`src/rtl/uart_rx_fifo.sv`:
```
// Receive-side byte FIFO between the UART frame decoder and the CPU read path.
// Stores {ferr, byte} per entry and presents a registered 32-bit read word with status flags.
module uart_rx_fifo #(
    parameter int DEPTH    = 16,
    parameter int AW       = 4,
    parameter int AF_LEVEL = 12
) (
    input  logic          clk,
    input  logic          rst,
    input  logic          wr_en,
    input  logic [7:0]    wr_data,
    input  logic          wr_ferr,
    input  logic          rd_en,
    input  logic          clr_flags,
    input  logic          irq_en,
    output logic [31:0]   rd_data,
    output logic [AW:0]   count,
    output logic          empty,
    output logic          full,
    output logic          almost_full,
    output logic          overrun,
    output logic          underflow,
    output logic          irq
);

    localparam logic [AW:0]   DEPTH_CNT = (AW+1)'(DEPTH);
    localparam logic [AW:0]   AF_CNT    = (AW+1)'(AF_LEVEL);
    localparam logic [AW:0]   CNT_ONE   = (AW+1)'(1);
    localparam logic [AW-1:0] PTR_ONE   = AW'(1);

    logic [8:0]    mem [DEPTH];
    logic [AW-1:0] wr_ptr;
    logic [AW-1:0] rd_ptr;
    logic [AW:0]   count_next;
    logic          push_ok;
    logic          pop_ok;
    logic          push_drop;
    logic          pop_under;

    assign empty       = (count == '0);
    assign full        = (count == DEPTH_CNT);
    assign almost_full = (count >= AF_CNT);

    // A pop on the same edge frees the slot, so a full FIFO still accepts the push.
    assign push_ok   = wr_en & (~full | rd_en);
    assign pop_ok    = rd_en & ~empty;
    assign push_drop = wr_en & full & ~rd_en;
    assign pop_under = rd_en & empty;

    // NOTE: every variable assigned in always_comb gets a default first so no latch is inferred.
    always_comb begin
        count_next = count;
        unique case ({push_ok, pop_ok})
            2'b10:   count_next = count + CNT_ONE;
            2'b01:   count_next = count - CNT_ONE;
            default: count_next = count;
        endcase
    end

    // NOTE: storage is deliberately left out of reset; only pointers and count define validity.
    always_ff @(posedge clk) begin
        if (push_ok) begin
            mem[wr_ptr] <= {wr_ferr, wr_data};
        end
    end

    // NOTE: sequential state uses non-blocking assignments so all registers update together.
    always_ff @(posedge clk or posedge rst) begin
        if (rst) begin
            wr_ptr    <= '0;
            rd_ptr    <= '0;
            count     <= '0;
            rd_data   <= '0;
            overrun   <= 1'b0;
            underflow <= 1'b0;
            irq       <= 1'b0;
        end else begin
            count <= count_next;
            irq   <= irq_en & (count_next != '0);

            if (push_ok) begin
                wr_ptr <= wr_ptr + PTR_ONE;
            end

            if (pop_ok) begin
                rd_ptr  <= rd_ptr + PTR_ONE;
                rd_data <= {22'b0, 1'b1, mem[rd_ptr]};
            end else if (pop_under) begin
                rd_data <= '0;
            end

            // Setting a sticky flag takes priority over clearing it in the same cycle.
            if (push_drop) begin
                overrun <= 1'b1;
            end else if (clr_flags) begin
                overrun <= 1'b0;
            end

            if (pop_under) begin
                underflow <= 1'b1;
            end else if (clr_flags) begin
                underflow <= 1'b0;
            end
        end
    end

endmodule

```
`config.mk`:
```
export PLATFORM = ihp-sg13g2
export DESIGN_NAME = uart_rx_fifo
export DESIGN_NICKNAME = d
export VERILOG_FILES = /design/src/rtl/uart_rx_fifo.sv
export SDC_FILE = /design/constraint.sdc
export NUM_CORES = 1
export LEC_CHECK = 0
export BUFFER_PORTS_ARGS = -buffer_cell sg13g2_buf_1
export CAP_MARGIN = 5
export CORE_ASPECT_RATIO = 0.6
export CORE_UTILIZATION = 50
export DETAILED_ROUTE_END_ITERATION = 8
export PLACE_DENSITY = 0.78
export SETUP_SLACK_MARGIN = 0.5
export SLEW_MARGIN = 20
export SYNTH_ARGS = -nofsm -noshare
export SYNTH_HDL_FRONTEND = slang
export SYNTH_SLANG_ARGS = --single-unit
```
`constraint.sdc`:
```
create_clock -name clk -period 1.45 [get_ports clk]
set_input_delay 0.0725 -clock clk [delete_from_list [all_inputs] [get_ports clk]]
set_output_delay 0.0725 -clock clk [all_outputs]
set_load 0.03 [all_outputs]
```
`ihp-sg13g2_excerpts/config.mk`:
```
# From ihp-sg13g2/config.mk (excerpt)
# The design's config.mk overrides what is set with ?=.
export DONT_USE_CELLS += \
sg13g2_lgcp_1 \
sg13g2_sighold \
sg13g2_slgcp_1 \
sg13g2_dfrbp_2
export CORE_MARGIN ?= 17.5
export PLACE_DENSITY ?= 0.65
export MIN_ROUTING_LAYER    ?= Metal2
export MAX_ROUTING_LAYER    ?= Metal5
```
`ihp-sg13g2_excerpts/tech.lef`:
```
# From ihp-sg13g2/lef/sg13g2_tech.lef (excerpt)
LAYER Metal1
  TYPE ROUTING ;
  DIRECTION HORIZONTAL ;
  PITCH 0.42 ;
  WIDTH 0.16 ;
END Metal1
LAYER Metal2
  TYPE ROUTING ;
  DIRECTION VERTICAL ;
  PITCH 0.48 ;
  WIDTH 0.20 ;
END Metal2
LAYER Metal3
  TYPE ROUTING ;
  DIRECTION HORIZONTAL ;
  PITCH 0.42 ;
  WIDTH 0.20 ;
END Metal3
LAYER Metal4
  TYPE ROUTING ;
  DIRECTION VERTICAL ;
  PITCH 0.48 ;
  WIDTH 0.20 ;
END Metal4
LAYER Metal5
  TYPE ROUTING ;
  DIRECTION HORIZONTAL ;
  PITCH 0.42 ;
  WIDTH 0.20 ;
END Metal5
# From ihp-sg13g2/lef/sg13g2_stdcell.lef (excerpt)
SITE CoreSite
  CLASS CORE ;
  SIZE 0.48 BY 3.78 ;
END CoreSite
```
`ihp-sg13g2_excerpts/setRC.tcl`:
```
# From ihp-sg13g2/setRC.tcl (excerpt)
# Resistance in kohm and capacitance in pF, per um of wire. Final timing uses extracted values instead.
set_layer_rc -layer Metal2 -resistance 2.53519E-03 -capacitance 1.69121E-04
set_layer_rc -layer Metal3 -resistance 1.54329E-03 -capacitance 1.82832E-04
set_layer_rc -layer Metal4 -resistance 6.31424E-04 -capacitance 1.66454E-04
set_layer_rc -layer Metal5 -resistance 6.84051E-04 -capacitance 8.57431E-05
set_wire_rc -signal -resistance 2.07259E-03 -capacitance 1.73072E-04
set_wire_rc -clock -resistance 2.48603E-03 -capacitance 1.44812E-04
```
`ihp-sg13g2_excerpts/cells.lib`:
```
/* An excerpt, not the whole library; the values are those that the flow read. Cells: for some kinds
   of gate, the type with the most instances after synthesis of the first run. It also covers part
   of the worst setup path after layout of the first run. Some of that path's arcs have their delay
   table, with only the index points near the path's slews and loads. Of an arc's conditions, only
   those that set its delay on the path are kept. Further tables are examples, with their first few
   index points only. Everything else is left out. */
/* ihp-sg13g2/lib/sg13g2_stdcell_typ_1p20V_25C.lib */
library (sg13g2_stdcell_typ_1p20V_25C) {
  delay_model : table_lookup;
  capacitive_load_unit (1,pf);
  leakage_power_unit : "1pW";
  time_unit : "1ns";
  voltage_unit : "1V";
  input_threshold_pct_fall : 50;
  input_threshold_pct_rise : 50;
  nom_temperature : 25;
  nom_voltage : 1.2;
  output_threshold_pct_fall : 50;
  output_threshold_pct_rise : 50;
  slew_lower_threshold_pct_fall : 20;
  slew_lower_threshold_pct_rise : 20;
  slew_upper_threshold_pct_fall : 80;
  slew_upper_threshold_pct_rise : 80;
  operating_conditions (sg13g2_stdcell_typ_1p20V_25C) {
    process : 1;
    temperature : 25;
    voltage : 1.2;
  }
  lu_table_template (TIMING_DELAY_7x7ds1) {
    variable_1 : input_net_transition;
    variable_2 : total_output_net_capacitance;
  }
  power_lut_template (passive_POWER_7x1ds1) {
    variable_1 : input_transition_time;
  }
  cell (sg13g2_and2_2) {
    area : 10.8864;
    pin (X) {
      direction : "output";
      function : "(A*B)";
      max_capacitance : 0.6;
      timing () {
        related_pin : "A";
        timing_sense : positive_unate;
        timing_type : combinational;
        cell_fall (TIMING_DELAY_7x7ds1) {
          index_1 ("0.0186, 0.0966, 0.174");
          index_2 ("0.001, 0.0468");
          values ( \
            "0.0697202, 0.133796", \
            "0.107872, 0.173003", \
            "0.134047, 0.201221" \
          );
        }
      }
    }
    pin (A) {
      direction : "input";
      capacitance : 0.00253864;
    }
    pin (B) {
      direction : "input";
      capacitance : 0.00255322;
    }
  }
  cell (sg13g2_buf_1) {
    area : 7.2576;
    cell_leakage_power : 110.317;
    pin (X) {
      direction : "output";
      function : "A";
      max_capacitance : 0.3;
    }
    pin (A) {
      direction : "input";
      capacitance : 0.00226339;
    }
  }
  cell (sg13g2_buf_8) {
    area : 23.5872;
    pin (X) {
      direction : "output";
      function : "A";
      max_capacitance : 2.4;
      timing () {
        related_pin : "A";
        timing_sense : positive_unate;
        timing_type : combinational;
        cell_rise (TIMING_DELAY_7x7ds1) {
          index_1 ("0.0966, 0.174, 0.3294");
          index_2 ("0.001, 0.1872, 0.312");
          values ( \
            "0.0936785, 0.167695, 0.211413", \
            "0.118276, 0.194256, 0.23788", \
            "0.153844, 0.234287, 0.277558" \
          );
        }
      }
    }
    pin (A) {
      direction : "input";
      capacitance : 0.00856578;
    }
  }
  cell (sg13g2_dfrbpq_1) {
    area : 48.9888;
    cell_leakage_power : 510.516;
    pin (Q) {
      direction : "output";
      function : "IQ";
      max_capacitance : 0.3;
    }
    pin (CLK) {
      direction : "input";
      capacitance : 0.00276968;
      internal_power () {
        rise_power (passive_POWER_7x1ds1) {
          index_1 ("0.0186, 0.0966, 0.174");
          values ( \
            "0.0110468, 0.0106605, 0.0106869" \
          );
        }
      }
    }
    pin (D) {
      direction : "input";
      capacitance : 0.00141962;
    }
    pin (RESET_B) {
      direction : "input";
      capacitance : 0.00508666;
    }
    ff (IQ,IQN) {
      clear : "RESET_B'";
      clocked_on : "CLK";
      next_state : "D";
    }
  }
  cell (sg13g2_dfrbpq_2) {
    area : 50.8032;
    pin (Q) {
      direction : "output";
      function : "IQ";
      max_capacitance : 0.6;
      timing () {
        related_pin : "CLK";
        timing_sense : non_unate;
        timing_type : rising_edge;
        cell_rise (TIMING_DELAY_7x7ds1) {
          index_1 ("0.0186, 0.0966");
          index_2 ("0.001, 0.0468, 0.078");
          values ( \
            "0.167479, 0.239245, 0.282804", \
            "0.205028, 0.276785, 0.320311" \
          );
        }
      }
    }
    pin (CLK) {
      direction : "input";
      capacitance : 0.00277906;
    }
    pin (D) {
      direction : "input";
      capacitance : 0.00142328;
    }
    pin (RESET_B) {
      direction : "input";
      capacitance : 0.00513072;
    }
    ff (IQ,IQN) {
      clear : "RESET_B'";
      clocked_on : "CLK";
      next_state : "D";
    }
  }
  cell (sg13g2_mux2_1) {
    area : 18.144;
    cell_leakage_power : 246.339;
    pin (X) {
      direction : "output";
      function : "(!S*A0)+(S*A1)";
      max_capacitance : 0.3;
      timing () {
        related_pin : "S";
        timing_sense : negative_unate;
        timing_type : combinational;
        when : "(A0 * !A1)";
        cell_fall (TIMING_DELAY_7x7ds1) {
          index_1 ("0.0186, 0.0966");
          index_2 ("0.001, 0.0234");
          values ( \
            "0.138607, 0.204684", \
            "0.171992, 0.237997" \
          );
        }
      }
    }
    pin (A0) {
      direction : "input";
      capacitance : 0.00278055;
    }
    pin (A1) {
      direction : "input";
      capacitance : 0.00288461;
    }
    pin (S) {
      direction : "input";
      capacitance : 0.00505031;
    }
  }
  cell (sg13g2_nor2b_2) {
    area : 12.7008;
    pin (Y) {
      direction : "output";
      function : "!(A+!B_N)";
      max_capacitance : 0.6;
      timing () {
        related_pin : "A";
        timing_sense : negative_unate;
        timing_type : combinational;
        cell_fall (TIMING_DELAY_7x7ds1) {
          index_1 ("0.0186, 0.0966");
          index_2 ("0.001, 0.0468");
          values ( \
            "0.0200522, 0.0762119", \
            "0.0392955, 0.122412" \
          );
        }
      }
      timing () {
        related_pin : "B_N";
        timing_sense : positive_unate;
        timing_type : combinational;
        cell_rise (TIMING_DELAY_7x7ds1) {
          index_1 ("0.174, 0.3294");
          index_2 ("0.001, 0.0468, 0.078");
          values ( \
            "0.14183, 0.278166, 0.368214", \
            "0.178896, 0.316831, 0.406917" \
          );
        }
      }
    }
    pin (A) {
      direction : "input";
      capacitance : 0.00567165;
    }
    pin (B_N) {
      direction : "input";
      capacitance : 0.00268047;
    }
  }
  cell (sg13g2_nor3_2) {
    area : 16.3296;
    pin (Y) {
      direction : "output";
      function : "!(A+B+C)";
      max_capacitance : 0.6;
      timing () {
        related_pin : "C";
        timing_sense : negative_unate;
        timing_type : combinational;
        cell_rise (TIMING_DELAY_7x7ds1) {
          index_1 ("0.0186, 0.0966, 0.174");
          index_2 ("0.001, 0.0468, 0.078");
          values ( \
            "0.0462979, 0.253526, 0.390759", \
            "0.0695274, 0.282839, 0.420789", \
            "0.0837911, 0.313448, 0.451341" \
          );
        }
      }
    }
    pin (A) {
      direction : "input";
      capacitance : 0.00575969;
    }
    pin (B) {
      direction : "input";
      capacitance : 0.0057518;
    }
    pin (C) {
      direction : "input";
      capacitance : 0.00557185;
    }
  }
}
```
# After elaboration in Yosys (flattened, before gate mapping)
# Memory sizes are Yosys's and may differ from the RTL's.
# Cells that the tools add are included.
# Widths: inputs -> output; s select.
# word_totals
register_bits	48
ramBits	144
inputBits	15
output_inout_bits	43
elab_cells	39
memories	1
# classes
add_sub_neg	4
n_lt_le_gt_ge	1
eq_ne	3
muxes	8
n_bitwise	10
n_reduce_logical	5
# memory_table
name	words	width	read_ports	rd_clocked_by_memory_dff	wr	line_no	text
mem	16	9	1	0	1	31	logic [8:0] mem [DEPTH];
# op_table
op	count
$mux 32	2
$pmux 5 s2	1
$add 4x1->4 const B	2
$and 1x1->1	6
$reduce_bool 2->1	3
$add 5x1->5 const B	1
$eq 5x5->1 const B	1
$ge 5x4->1 const B	1
$logic_not 5->1	1
$mux 1	5
$reduce_bool 5->1	1
$sub 5x1->5 const B	1
$not 1->1	3
$eq 2x1->1 const B	1
$eq 2x2->1 const B	1
$or 1x1->1	1

# Longest topological paths before layout
# Gate-level depths: netlist of the first run.
# depth
ltp_word	8
ltp_mapped	7
depth_no_buf	5

# Least setup slack after synthesis of the first run
# OpenSTA, ideal clock, no wires.
# synth_timing
path_type	register -> register
from	reg count[3]
to	mem mem[6][8]
setup_ns	0.122
arrival_time_ns	1.048
path_slack_ns	0.280
stages_incl_launch_ff	8
synth_period_minus_slack_ns	1.170
path_cell_list	dfrbpq_1 buf_8 nor4_2 and2_1 nor3_1 nand2_1 buf_2 mux2_1
# synth_between
elab_chain_cells	6
# synth_lines
item	line_no	text
start, declared	17	output logic [AW:0] count,
start signal, assigned	78	count <= count_next;
$eq 5x5->1	41	assign full = (count == DEPTH_CNT);
$not 1->1	45	assign push_ok = wr_en & (~full | rd_en);
$or 1x1->1	45	
$and 1x1->1	45	
$mux 1	62	if (push_ok) begin
$mux 1 (not written as such)	63	mem[wr_ptr] <= {wr_ferr, wr_data};
end, declared	31	
# Every way passes these cells.

# Final worst setup path of the first run
# layout_timing
from	reg count[2]
to	mem mem[12][1]
# Same word-level chain as after synthesis.

# The excerpt's cells in the synthesized netlist of the first run
# synth_cells_by_type
cell_type	count	area_um2
dfrbpq_1	170	8328.1
mux2_1	144	2612.7
buf_1	46	333.8
buf_8	11	259.5
nor3_2	2	32.7
other types (32)	194	3225.9
total	567	14792.7

# Cell delays on the worst setup path of the routed design of the first run
# Extracted parasitics: loads include the wires, and delays are computed at the effective capacitance, not at the whole load.
# layout_path_start
path_type	register -> register
launch_clock_arrival_ns	0.3650
# layout_arcs
cell_type	arc	edge_in_out	wire_delay_in_ns	input_transition_ns	fanout	load_pF	arc_delay_ns	t_out_ns
dfrbpq_2	CLK->Q	rise->rise	0.0000	0.0273	5	0.0340	0.2232	0.5881
nor2b_2	A->Y	rise->fall	0.0003	0.0795	2	0.0179	0.0634	0.6518
and2_2	A->X	fall->fall	0.0002	0.0456	3	0.0269	0.1189	0.7709
nor3_2	C->Y	fall->rise	0.0010	0.0559	4	0.0330	0.2036	0.9755
nor2b_2	B_N->Y	rise->rise	0.0010	0.2394	2	0.0258	0.2315	1.2080
buf_8	A->X	rise->rise	0.0005	0.1229	5	0.0502	0.1212	1.3297
mux2_1	S->X	rise->fall	0.0015	0.0410	1	0.0068	0.1652	1.4964
# layout_path_end
arrival_time_ns	1.4965
required_ns	1.6920
path_slack_ns	0.1956

==> metrics.txt, run 1 <==
clock sink total between 150 and 200; # diodes 0; clock buffer count from CTS 49; main flop type after synthesis dfrbpq_1; critical path, cell by cell nor2b_2 -> and2_2 -> nor3_2 -> nor2b_2 -> buf_8 -> mux2_1; share of power burned in registers 0.468; post-synth top area share 0.563; DIE HEIGHT 168 µm; Row Count 34; Power Density between 1000 and 1500 nW/µm²; period utilization 0.865; share of layout cells above drive strength 1 0.219; placed inst area ~16000 µm²; max-fanout violation count 1; sequential-to-total area share from yosys stat 0.563; WP data required 1690 ps; Worst-path clk slew around 30 ps; CP Class register to register; initial antenna violation count 0; Leak Pwr approximately 760 nW; Synth area leaders dfrbpq_1 (56%), mux2_1 (18%), mux4_1 (12%); final non-filler cell area approximately 20000 µm²; highest clock rate between 700 and 800 MHz; worst min path class input port to async pin; Syn Inst Count around 570; Congestion Overflow GR 0; run status complete, but fails checks; Hold Fails Final Rpt 0; relative slew slack 0.880; max cap viols 0; routed vias/inst between 6 and 7; 1st-pass router iterations 4; Detailed Place HPWL ~20000 µm; DR DRC count 0; cell accounting for the most synthesized area dfrbpq_1; drt wl/cell 35.9 µm; # H-tree levels 5; port bufs 35; CP max-delay cell nor2b_2; DRT antenna net count 0; failing checks fanout limit; clock share of power 0.223; multiplexer share of the synthesized area 0.293; P_int approximately 17 mW; Yosys warnings 1; TNS Setup 0 ps; DR iter-0 viols approximately 330; Layout Skew between 7 and 8 ps; Slew Viols, Final 0; synth cell count leaders dfrbpq_1 (170), mux2_1 (144), buf_1 (46), mux4_1 (45), inv_1 (15); first-pass GRT wire length 45300 µm; area of the die ~43000 µm²; Comb power frac 0.309; core area approximately 29000 µm²; CTS tree built; critical path capture point type register; global placer's final weighted congestion about 0.45; Worst path max stage delay around 230 ps; RSZ-0062 raised after global routing yes; Design Power around 22 mW; compound-gate portion of the synthesized area 0.0189; Distinct cells, synth 37; largest net degree at the start of global routing 17; vias 5574; Final setup viols 0; fin util 0.688; Total Routing Usage GR 0.0928; Critical Path Source Type register; Net Sw Frac 0.229; Synth Register Bits 170; critical path's most frequent cell nor2b_2; nets 898; post-synthesis xor/xnor area fraction 0.00883; post-synthesis simple-gate area fraction 0.0511; sw power roughly 5 mW; synth-to-layout area growth 32.5%; Critical Path AT around 1500 ps; most common cell in the synthesized netlist dfrbpq_1; Root Buffer Master buf_8; later-pin clock latency in the skew report roughly 370 ps; tap cells 0; mapped cell area around 15000 µm²; DRT Wirelength 32000 µm; Tmin final about 1300 ps; Max FO, Critical Path 5; Initial Utilization 0.519; CTS max path bufs 3; die width approximately 260 µm; Mean Syn Cell Area between 20 and 30 µm²; Peak VDD IR between 10000 and 15000 µV; vias in the first global route between 5000 and 6000; IO Pins 58; largest family of logic cells by synthesized area multiplexers; Worst Tran Pin Value around 300 ps
cells by family (layout without fill, tap and decap cells):
family	count (synthesis)	after routing
AOI/OAI and AO/OA	26	26
buffers and inverters	93	253
xor gates and xnor gates	9	9
and+or+nand+nor	78	78
other	2	166
DFF	170	170
muxes	189	189
metrics by stage:
stage / setup WS, ps / hold WS (ps) / std cells
floorplan: 333 / 152 / 731
finish: 196 / 52.7 / 891
CTS: 286 / 43.7 / 869
global placement: 161 / 221 / 771
global route: 143 / 50.7 / 891
detailed placement: 135 / 225 / 771
state kept, by name, summed over array words and instances (netlist names):
name / cells
rd_ptr: 4
count: 5
mem: 144
rd_data: 10
overrun: 1
irq: 1
underflow: 1
wr_ptr: 4
power by group through the flow:
stage | combinational [mW] | clock [mW] | sequential [mW]
floorplan | 4.51 | 0 | 10.0
finish | 6.81 | 4.90 | 10.3
global placement | 5.15 | 0 | 10.2
global route | 7.20 | 5.12 | 10.5
CTS | 6.17 | 4.87 | 10.2
detailed placement | 5.27 | 0 | 10.3
layout by cell type (no fill, tap or decap), types with 3 or more instances in the layout:
cell type and instances:
buf_8 82, dfrbpq_1 163, inv_1 23, or4_1 3
tiehi 144, nor2b_2 5, nand2_2 12, o21ai_1 8
mux4_1 45, buf_16 28, nand3_1 5, dlygate4sd3_1 10
nor4_2 3, nor2_2 12, nor3_2 5, buf_2 22
dfrbpq_2 7, tielo 22, xnor2_1 8, a21o_1 11
buf_1 76, nor2b_1 9, nand2b_1 3, mux2_1 144
a21oi_1 3, nand3b_1 3, buf_4 10
final cells by class:
cell class              count  area, µm²
fillers                  1104       8910
flip-flops and latches    170       8340
multi-input cells         302       5650
repair buffers            179       2760
clock buffers              49       1500
tie cells                 166       1200
inverters                  15       85.3
clock inverters            10       54.4
layer usage:
metal | GRT usage | wire (µm) | up-vias
Metal1 | - | - | 2677
Metal2 | 0.231 | 16700 | 2650
Metal3 | 0.145 | 13400 | 243
Metal4 | 0.00351 | 1820 | 4
Metal5 | 0 | 41 | -
worst max-delay path, delay by kind of cell (launching register included):
| family | cells | cell delay [ps] |
|---|---|---|
| flops | 1 | 220 |
| buf+inv | 1 | 120 |
| mux | 1 | 170 |
| simple gates | 4 | 610 |
timing repair:
action	in CTS	in global routing
pin swaps	12	11
gates resized for setup	137	51
hold buffers	10	0
hold endpoints to repair	25	0
endpoints found under the setup margin	167	176
setup buffers	29	22
path summary, 6_finish.rpt:
| path | start | end | slack, ps | depth (start not counted) |
|---|---|---|---|---|
| worst max register to register | count[2] | mem[12][1] | 200 | 6 |
| worst min register to register | rd_ptr[0] | rd_ptr[0] | 300 | 1 |
| max in group asynchronous | rst | rd_ptr[1] | 1030 | 3 |
| worst max-delay path | count[2] | mem[12][1] | 200 | 6 |
| min in group clk | wr_data[3] | mem[1][3] | 70 | 3 |
| worst min-delay path | rst | wr_ptr[0] | 50 | 2 |
No activity file was read; power rests on OpenSTA's default activity.
==> inputs of run 2 (changes only) <==
--- a/config.mk
+++ b/config.mk
@@ -7,7 +7,7 @@
 export LEC_CHECK = 0
 export BUFFER_PORTS_ARGS = -buffer_cell sg13g2_buf_1
 export CAP_MARGIN = 5
-export CORE_ASPECT_RATIO = 0.6
+export CORE_ASPECT_RATIO = 1.75
 export CORE_UTILIZATION = 50
 export DETAILED_ROUTE_END_ITERATION = 8
 export PLACE_DENSITY = 0.78
==> constraint.sdc (replaced) <==
create_clock -name clk -period 1.45 [get_ports clk]
set_input_delay 0.0725 -clock clk [delete_from_list [all_inputs] [get_ports clk]]
set_output_delay 0.0725 -clock clk [all_outputs]
set_load 0.02 [all_outputs]
==> metrics.txt, run 2 (synthesis gave the netlist of run 1 again) <==
Regs by FF count mem: 144 flops, rd_data: 10 flops, count: 5 flops; critical path capture point type register; Peak VDD IR 9910 µV (-26%); Net Sw Frac 0.219 (-0.0102); critical path, cell by cell nor2b_2 -> nand2_2 -> buf_2 -> nand3b_1 -> nor2_2 -> buf_2 -> mux2_1; max-fanout violation count 1 (unchanged); Metal3 Wirelength 11400 µm (-15%); failing checks fanout limit; Row Count 59 (+74%); worst min path class input port to register; port bufs 35 (unchanged); most frequent cells in the layout dfrbpq_1 (162), mux2_1 (144), tiehi (144), buf_1 (84), buf_8 (82); Max FO, Critical Path 5 (unchanged); DIE HEIGHT 263 µm (+56%); setup slack, reg-to-reg 230 ps (+40 ps); share of power burned in registers 0.481 (+0.013); CTS max path bufs 3 (unchanged); Congestion Overflow GR 0 (unchanged); DR iter-0 viols 311 (-6.0%); Leak Pwr 791 nW (+4.4%); FF-to-FF Start count[4]; Detailed Place HPWL 19900 µm (-2.6%); Comb power frac 0.294 (-0.015); P_int 16.8 mW (-1.2%); critical path's most frequent cell buf_2; Tmin final 1220 ps (-38.5 ps); IO Pins 58 (unchanged); DRT antenna net count 0 (unchanged); CP Class register to register; Critical Path Source Type register; Initial Utilization 0.512 (-0.00723); Largest Register mem; Critical Path AT 1460 ps (-40 ps); highest clock rate 822 MHz (+3.2%); Root Buffer Master buf_8; Total Routing Usage GR 0.0893 (-0.00348); synth-to-layout area growth 30.8%; vias 5443 (-2.4%); relative slew slack 0.880 (about the same); sw power 4.69 mW (-6.9%); Worst path max stage delay 190 ps (-40 ps); RSZ-0062 raised after global routing yes; 1st-pass router iterations 5 (+1); Crit path max-delay family simple AND/OR/NAND/NOR gates; WL Metal4 1930 µm (+6.1%); register area 8340 µm² (about the same); die width 165 µm (-36%); Worst Tran Pin Value 301 ps (+0.255 ps); Final Non-Filler Cells 890 (-0.11%); later-pin clock latency in the skew report 360 ps (about the same); crit path buf inv count 2 (+1); hold path endpoint wr_ptr[2]; WP data required 1690 ps (about the same); drt wl/cell 33.1 µm (-7.7%); DRT Wirelength 29500 µm (-7.8%); Layout Skew 7.01 ps (-0.610 ps); clock buffer count from CTS 49 (unchanged); Placed Cells incl. Taps 764 (-0.91%); CP max-delay cell dfrbpq_2; clock share of power 0.225 (+0.002); # H-tree levels 5 (unchanged); largest net degree at the start of global routing 17 (unchanged); HP Start wr_en; routed vias/inst 6.12 (-2.2%); Hold Fails Final Rpt 0 (unchanged); CTS tree built; share of layout cells above drive strength 1 0.202 (-0.0166); Final setup viols 0 (unchanged); tap cells 0 (unchanged); commonest non-fill, non-tap cell in the layout dfrbpq_1; Worst Hold Depth 4; nets 895 (-0.33%); wire length on Metal2 16100 µm (-3.3%); Multi-input gate area 5630 µm² (-0.22%); clock sink total 170 (unchanged); core area 28900 µm² (+1.4%); global placer's final weighted congestion 0.477 (+7.0%); area of the die 43300 µm² (+0.19%); TNS Setup 0 ps (unchanged); DR DRC count 0 (unchanged); fill cell count 1147 (+3.9%); vias in the first global route 5689 (-0.89%); initial antenna violation count 0 (unchanged); Worst-path clk slew 30 ps (about the same); run status complete, but fails checks; Reg2Reg Depth 7 (+1); Slew Viols, Final 0 (unchanged); first-pass GRT wire length 43200 µm (-4.7%); period utilization 0.839 (-0.0266); reg2reg end mem[14][0]; # diodes 0 (unchanged); max reg flops 144 (unchanged); max cap viols 0 (unchanged); Power Density 1110 nW/µm² (-1.3%)
-- run 2: per-layer routing --
layer,track usage,vias to the layer above,part of all wire
Metal4,0.00550,0,0.065
Metal1,-,2671,-
Metal3,0.123,194,0.39
Metal2,0.239,2578,0.55
Metal5,0,-,0
-- run 2: power groups by stage --
stage	Combinational, mW	Sequential (mW)	Clock [mW]
final	6.32	10.3	4.83
after detailed placement	5.09	10.3	0
after global routing	6.69	10.5	5.06
after floorplan	4.44	9.96	0
after global placement	4.96	10.2	0
after CTS	5.76	10.2	4.84
-- run 2: worst max-delay path by stage --
| stage | start | endpoint | slack [ps] | depth (start not counted) |
|---|---|---|---|---|
| after floorplan | count[0] | mem[7][8] | 350 | 7 |
| after global placement | rd_ptr[3] | rd_data[0] | 160 | 6 |
| after detailed placement | count[2] | rd_data[5] | 150 | 5 |
| after CTS | rd_ptr[3] | rd_data[5] | 300 | 6 |
| after global routing | count[0] | mem[14][3] | 180 | 7 |
| final | count[4] | mem[14][0] | 230 | 7 |
-- run 2: final cells by class --
class	count	share of cell area
clock buffers	51	0.0785
flip-flops and latches	170	0.431
inverters	15	0.00431
clock inverters	10	0.00281
multi-input cells	302	0.291
repair buffers	176	0.130
tie cells	166	0.0623
-- run 2: timing repair --
item	CTS	global route
pin swaps	16	18
setup endpoints to repair	169	174
hold buffers	13	0
endpoints found under the hold margin	31	0
setup buffers	36	16
gates resized for setup	125	44
-- run 2: stage by stage --
stage                     power (mW)  hold slack (ps)  setup WS [ps]   util  instance area, µm²
after floorplan                 14.4              152            355      -               16200
after global placement          15.1              227            164  0.555               16000
after detailed placement        15.4              232            152  0.555               16000
after CTS                       20.8             31.9            298  0.652               18800
after global routing            22.2             62.7            175  0.669               19400
final                           21.5             90.3            234  0.669               19400
-- run 2: worst register-to-register path, delay by kind of cell (launching register included) --
kind                   cells  stage delay, ps
buffers and inverters      2             250
flip-flops                 1             190
multiplexers               1             180
AND/OR/NAND/NOR            4             470
==> inputs of run 3 (changes only) <==
==> constraint.sdc (replaced) <==
create_clock -name clk -period 1.25 [get_ports clk]
set_input_delay 0.0625 -clock clk [delete_from_list [all_inputs] [get_ports clk]]
set_output_delay 0.0625 -clock clk [all_outputs]
set_load 0.02 [all_outputs]
==> metrics.txt, run 3 (synthesis gave the netlist of run 1 again) <==
highest clock rate 778 MHz (-5.4%); failing checks fanout limit, setup timing; Critical Path AT 1530 ps (+70 ps); fin util 0.694 (+0.0242); routed vias/inst 6.14 (+0.38%); CP Class register to register; Critical Path Start count[0]; Worst path max stage delay 250 ps (+60 ps); relative slew slack 0.886 (+0.00590); clock sink total 170 (unchanged); Design Power 25.9 mW (+21%); Placed Cells incl. Taps 776 (+1.6%); vias 5513 (+1.3%); WL Metal4 1700 µm (-12%); Max FO, Critical Path 6 (+1); Slew Viols, Final 0 (unchanged); 1st-pass router iterations 5 (unchanged); Row Count 59 (unchanged); CP max-delay cell nor4_2; clock buffer count from CTS 49 (unchanged); Root Buffer Master buf_8; first-pass GRT wire length 44000 µm (+2.0%); worst min path class input port to register; DRT Wirelength 31100 µm (+5.6%); # diodes 0 (unchanged); fill cell count 1082 (-5.7%); nets 902 (+0.78%); Final Non-Filler Cells 898 (+0.90%); global placer's final weighted congestion 0.484 (+1.4%); synth-to-layout area growth 35.5%; RSZ-0062 raised after global routing yes; critical path capture point type register; Metal3 Wirelength 11000 µm (-3.9%); later-pin clock latency in the skew report 370 ps (about the same); WP data required 1500 ps (-190 ps); CTS max path bufs 3 (unchanged); vias in the first global route 5655 (-0.60%); most frequent cells in the layout dfrbpq_1 (154), mux2_1 (144), tiehi (144), buf_8 (99), buf_1 (76); crit path buf inv count 2 (unchanged); die width 165 µm (unchanged); Leak Pwr 775 nW (-2.1%); critical path, cell by cell nor4_2 -> nand2_2 -> and3_2 -> buf_1 -> nand2_2 -> buf_8 -> mux2_1; max reg flops 144 (unchanged); Largest Register mem; DRT antenna net count 0 (unchanged); Hold Fails Final Rpt 0 (unchanged); Post-Place Worst Slack 47.8 ps (-104 ps); tap cells 0 (unchanged); Worst Tran Pin Value 287 ps (-14.8 ps); critical path's most frequent cell nand2_2; max cap viols 0 (unchanged); DR iter-0 viols 448 (+44%); run status complete, but fails checks; FF-to-FF Start count[0]; core area 28900 µm² (unchanged); share of layout cells above drive strength 1 0.239 (+0.0372); Tmin final 1290 ps (+69.6 ps); Detailed Place HPWL 19800 µm (-0.33%); period utilization 1.03 (+0.190); Critical Path Source Type register; Regs by FF count mem: 144 flops, rd_data: 10 flops, count: 5 flops; # H-tree levels 5 (unchanged); commonest non-fill, non-tap cell in the layout dfrbpq_1; DR DRC count 0 (unchanged); Initial Utilization 0.512 (unchanged); Crit path max-delay family simple AND/OR/NAND/NOR gates; Layout Skew 9.98 ps (+2.97 ps); Power Density 1290 nW/µm² (+17%); final worst slack -35.5 ps (-270 ps); Total Routing Usage GR 0.0931 (+0.00378); Congestion Overflow GR 0 (unchanged); area of the die 43300 µm² (unchanged); Peak VDD IR 11400 µV (+15%); CTS tree built; wire length on Metal2 18400 µm (+14%); initial antenna violation count 0 (unchanged); drt wl/cell 34.6 µm (+4.6%); Worst-path clk slew 30 ps (about the same); IO Pins 58 (unchanged); HP Start wr_data[6]; port bufs 35 (unchanged); Final setup viols 31 (+31); DIE HEIGHT 263 µm (unchanged); largest net degree at the start of global routing 17 (unchanged); max-fanout violation count 1 (unchanged)
==> run 3: cell types whose count changed in the layout (fill, tap and decap cells not counted), moves of 3 or more <==
cell	delta
buf_16	+9
buf_4	+3
nor2b_2	+6
buf_1	-8
dlygate4sd3_1	-3
dfrbpq_1	-8
nor2b_1	-6
buf_2	-10
buf_8	+17
dfrbpq_2	+8
==> run 3: where the power goes <==
part	internal, mW	total (mW)	switching (mW)
sequential	10.9	11.9	1.05
combinational	5.47	8.37	2.90
clock	3.85	5.65	1.81
==> run 3: area by class of cell <==
cell class	count	area, µm²	area share
multi-input combinational	302	5660	0.283
tie	166	1200	0.0601
clock buffer	52	1530	0.0761
sequential	170	8360	0.417
timing repair buffer	183	3160	0.158
inverter	15	83.5	0.00416
clock inverter	10	54.4	0.00271
==> run 3: per-stage QoR <==
step           hold WS [ps]  setup TNS (ps)  instance area [µm²]
2_1_floorplan           142               0                16200
6_report               19.9            -424                20100
5_1_grt                17.1           -3810                20100
3_3_place_gp            212               0                16300
3_5_place_dp            220               0                16300
4_1_cts                4.38               0                19300
==> run 3: path summary, 6_finish.rpt <==
path / end / slack [ps] / depth (start not counted)
min: mem[11][6] / 20 / 2
max reg2reg: mem[3][8] / -40 / 7
max: mem[3][8] / -40 / 7
min in group asynchronous: count[3] / 60 / 2
min reg2reg: rd_ptr[0] / 280 / 1
max in group asynchronous: count[2] / 860 / 3
==> run 3: routing by layer <==
metal	track usage	part of all wire	up-vias
Metal5	0	0	-
Metal4	0.00764	0.055	0
Metal3	0.119	0.35	207
Metal2	0.260	0.59	2614
Metal1	-	-	2692
==> run 3: timing repair <==
action | CTS | global route
setup buffers | 26 | 24
hold endpoints to repair | 25 | 0
pin swaps | 17 | 13
hold buffers | 10 | 0
resized for setup | 148 | 59
setup endpoints to repair | 190 | 188
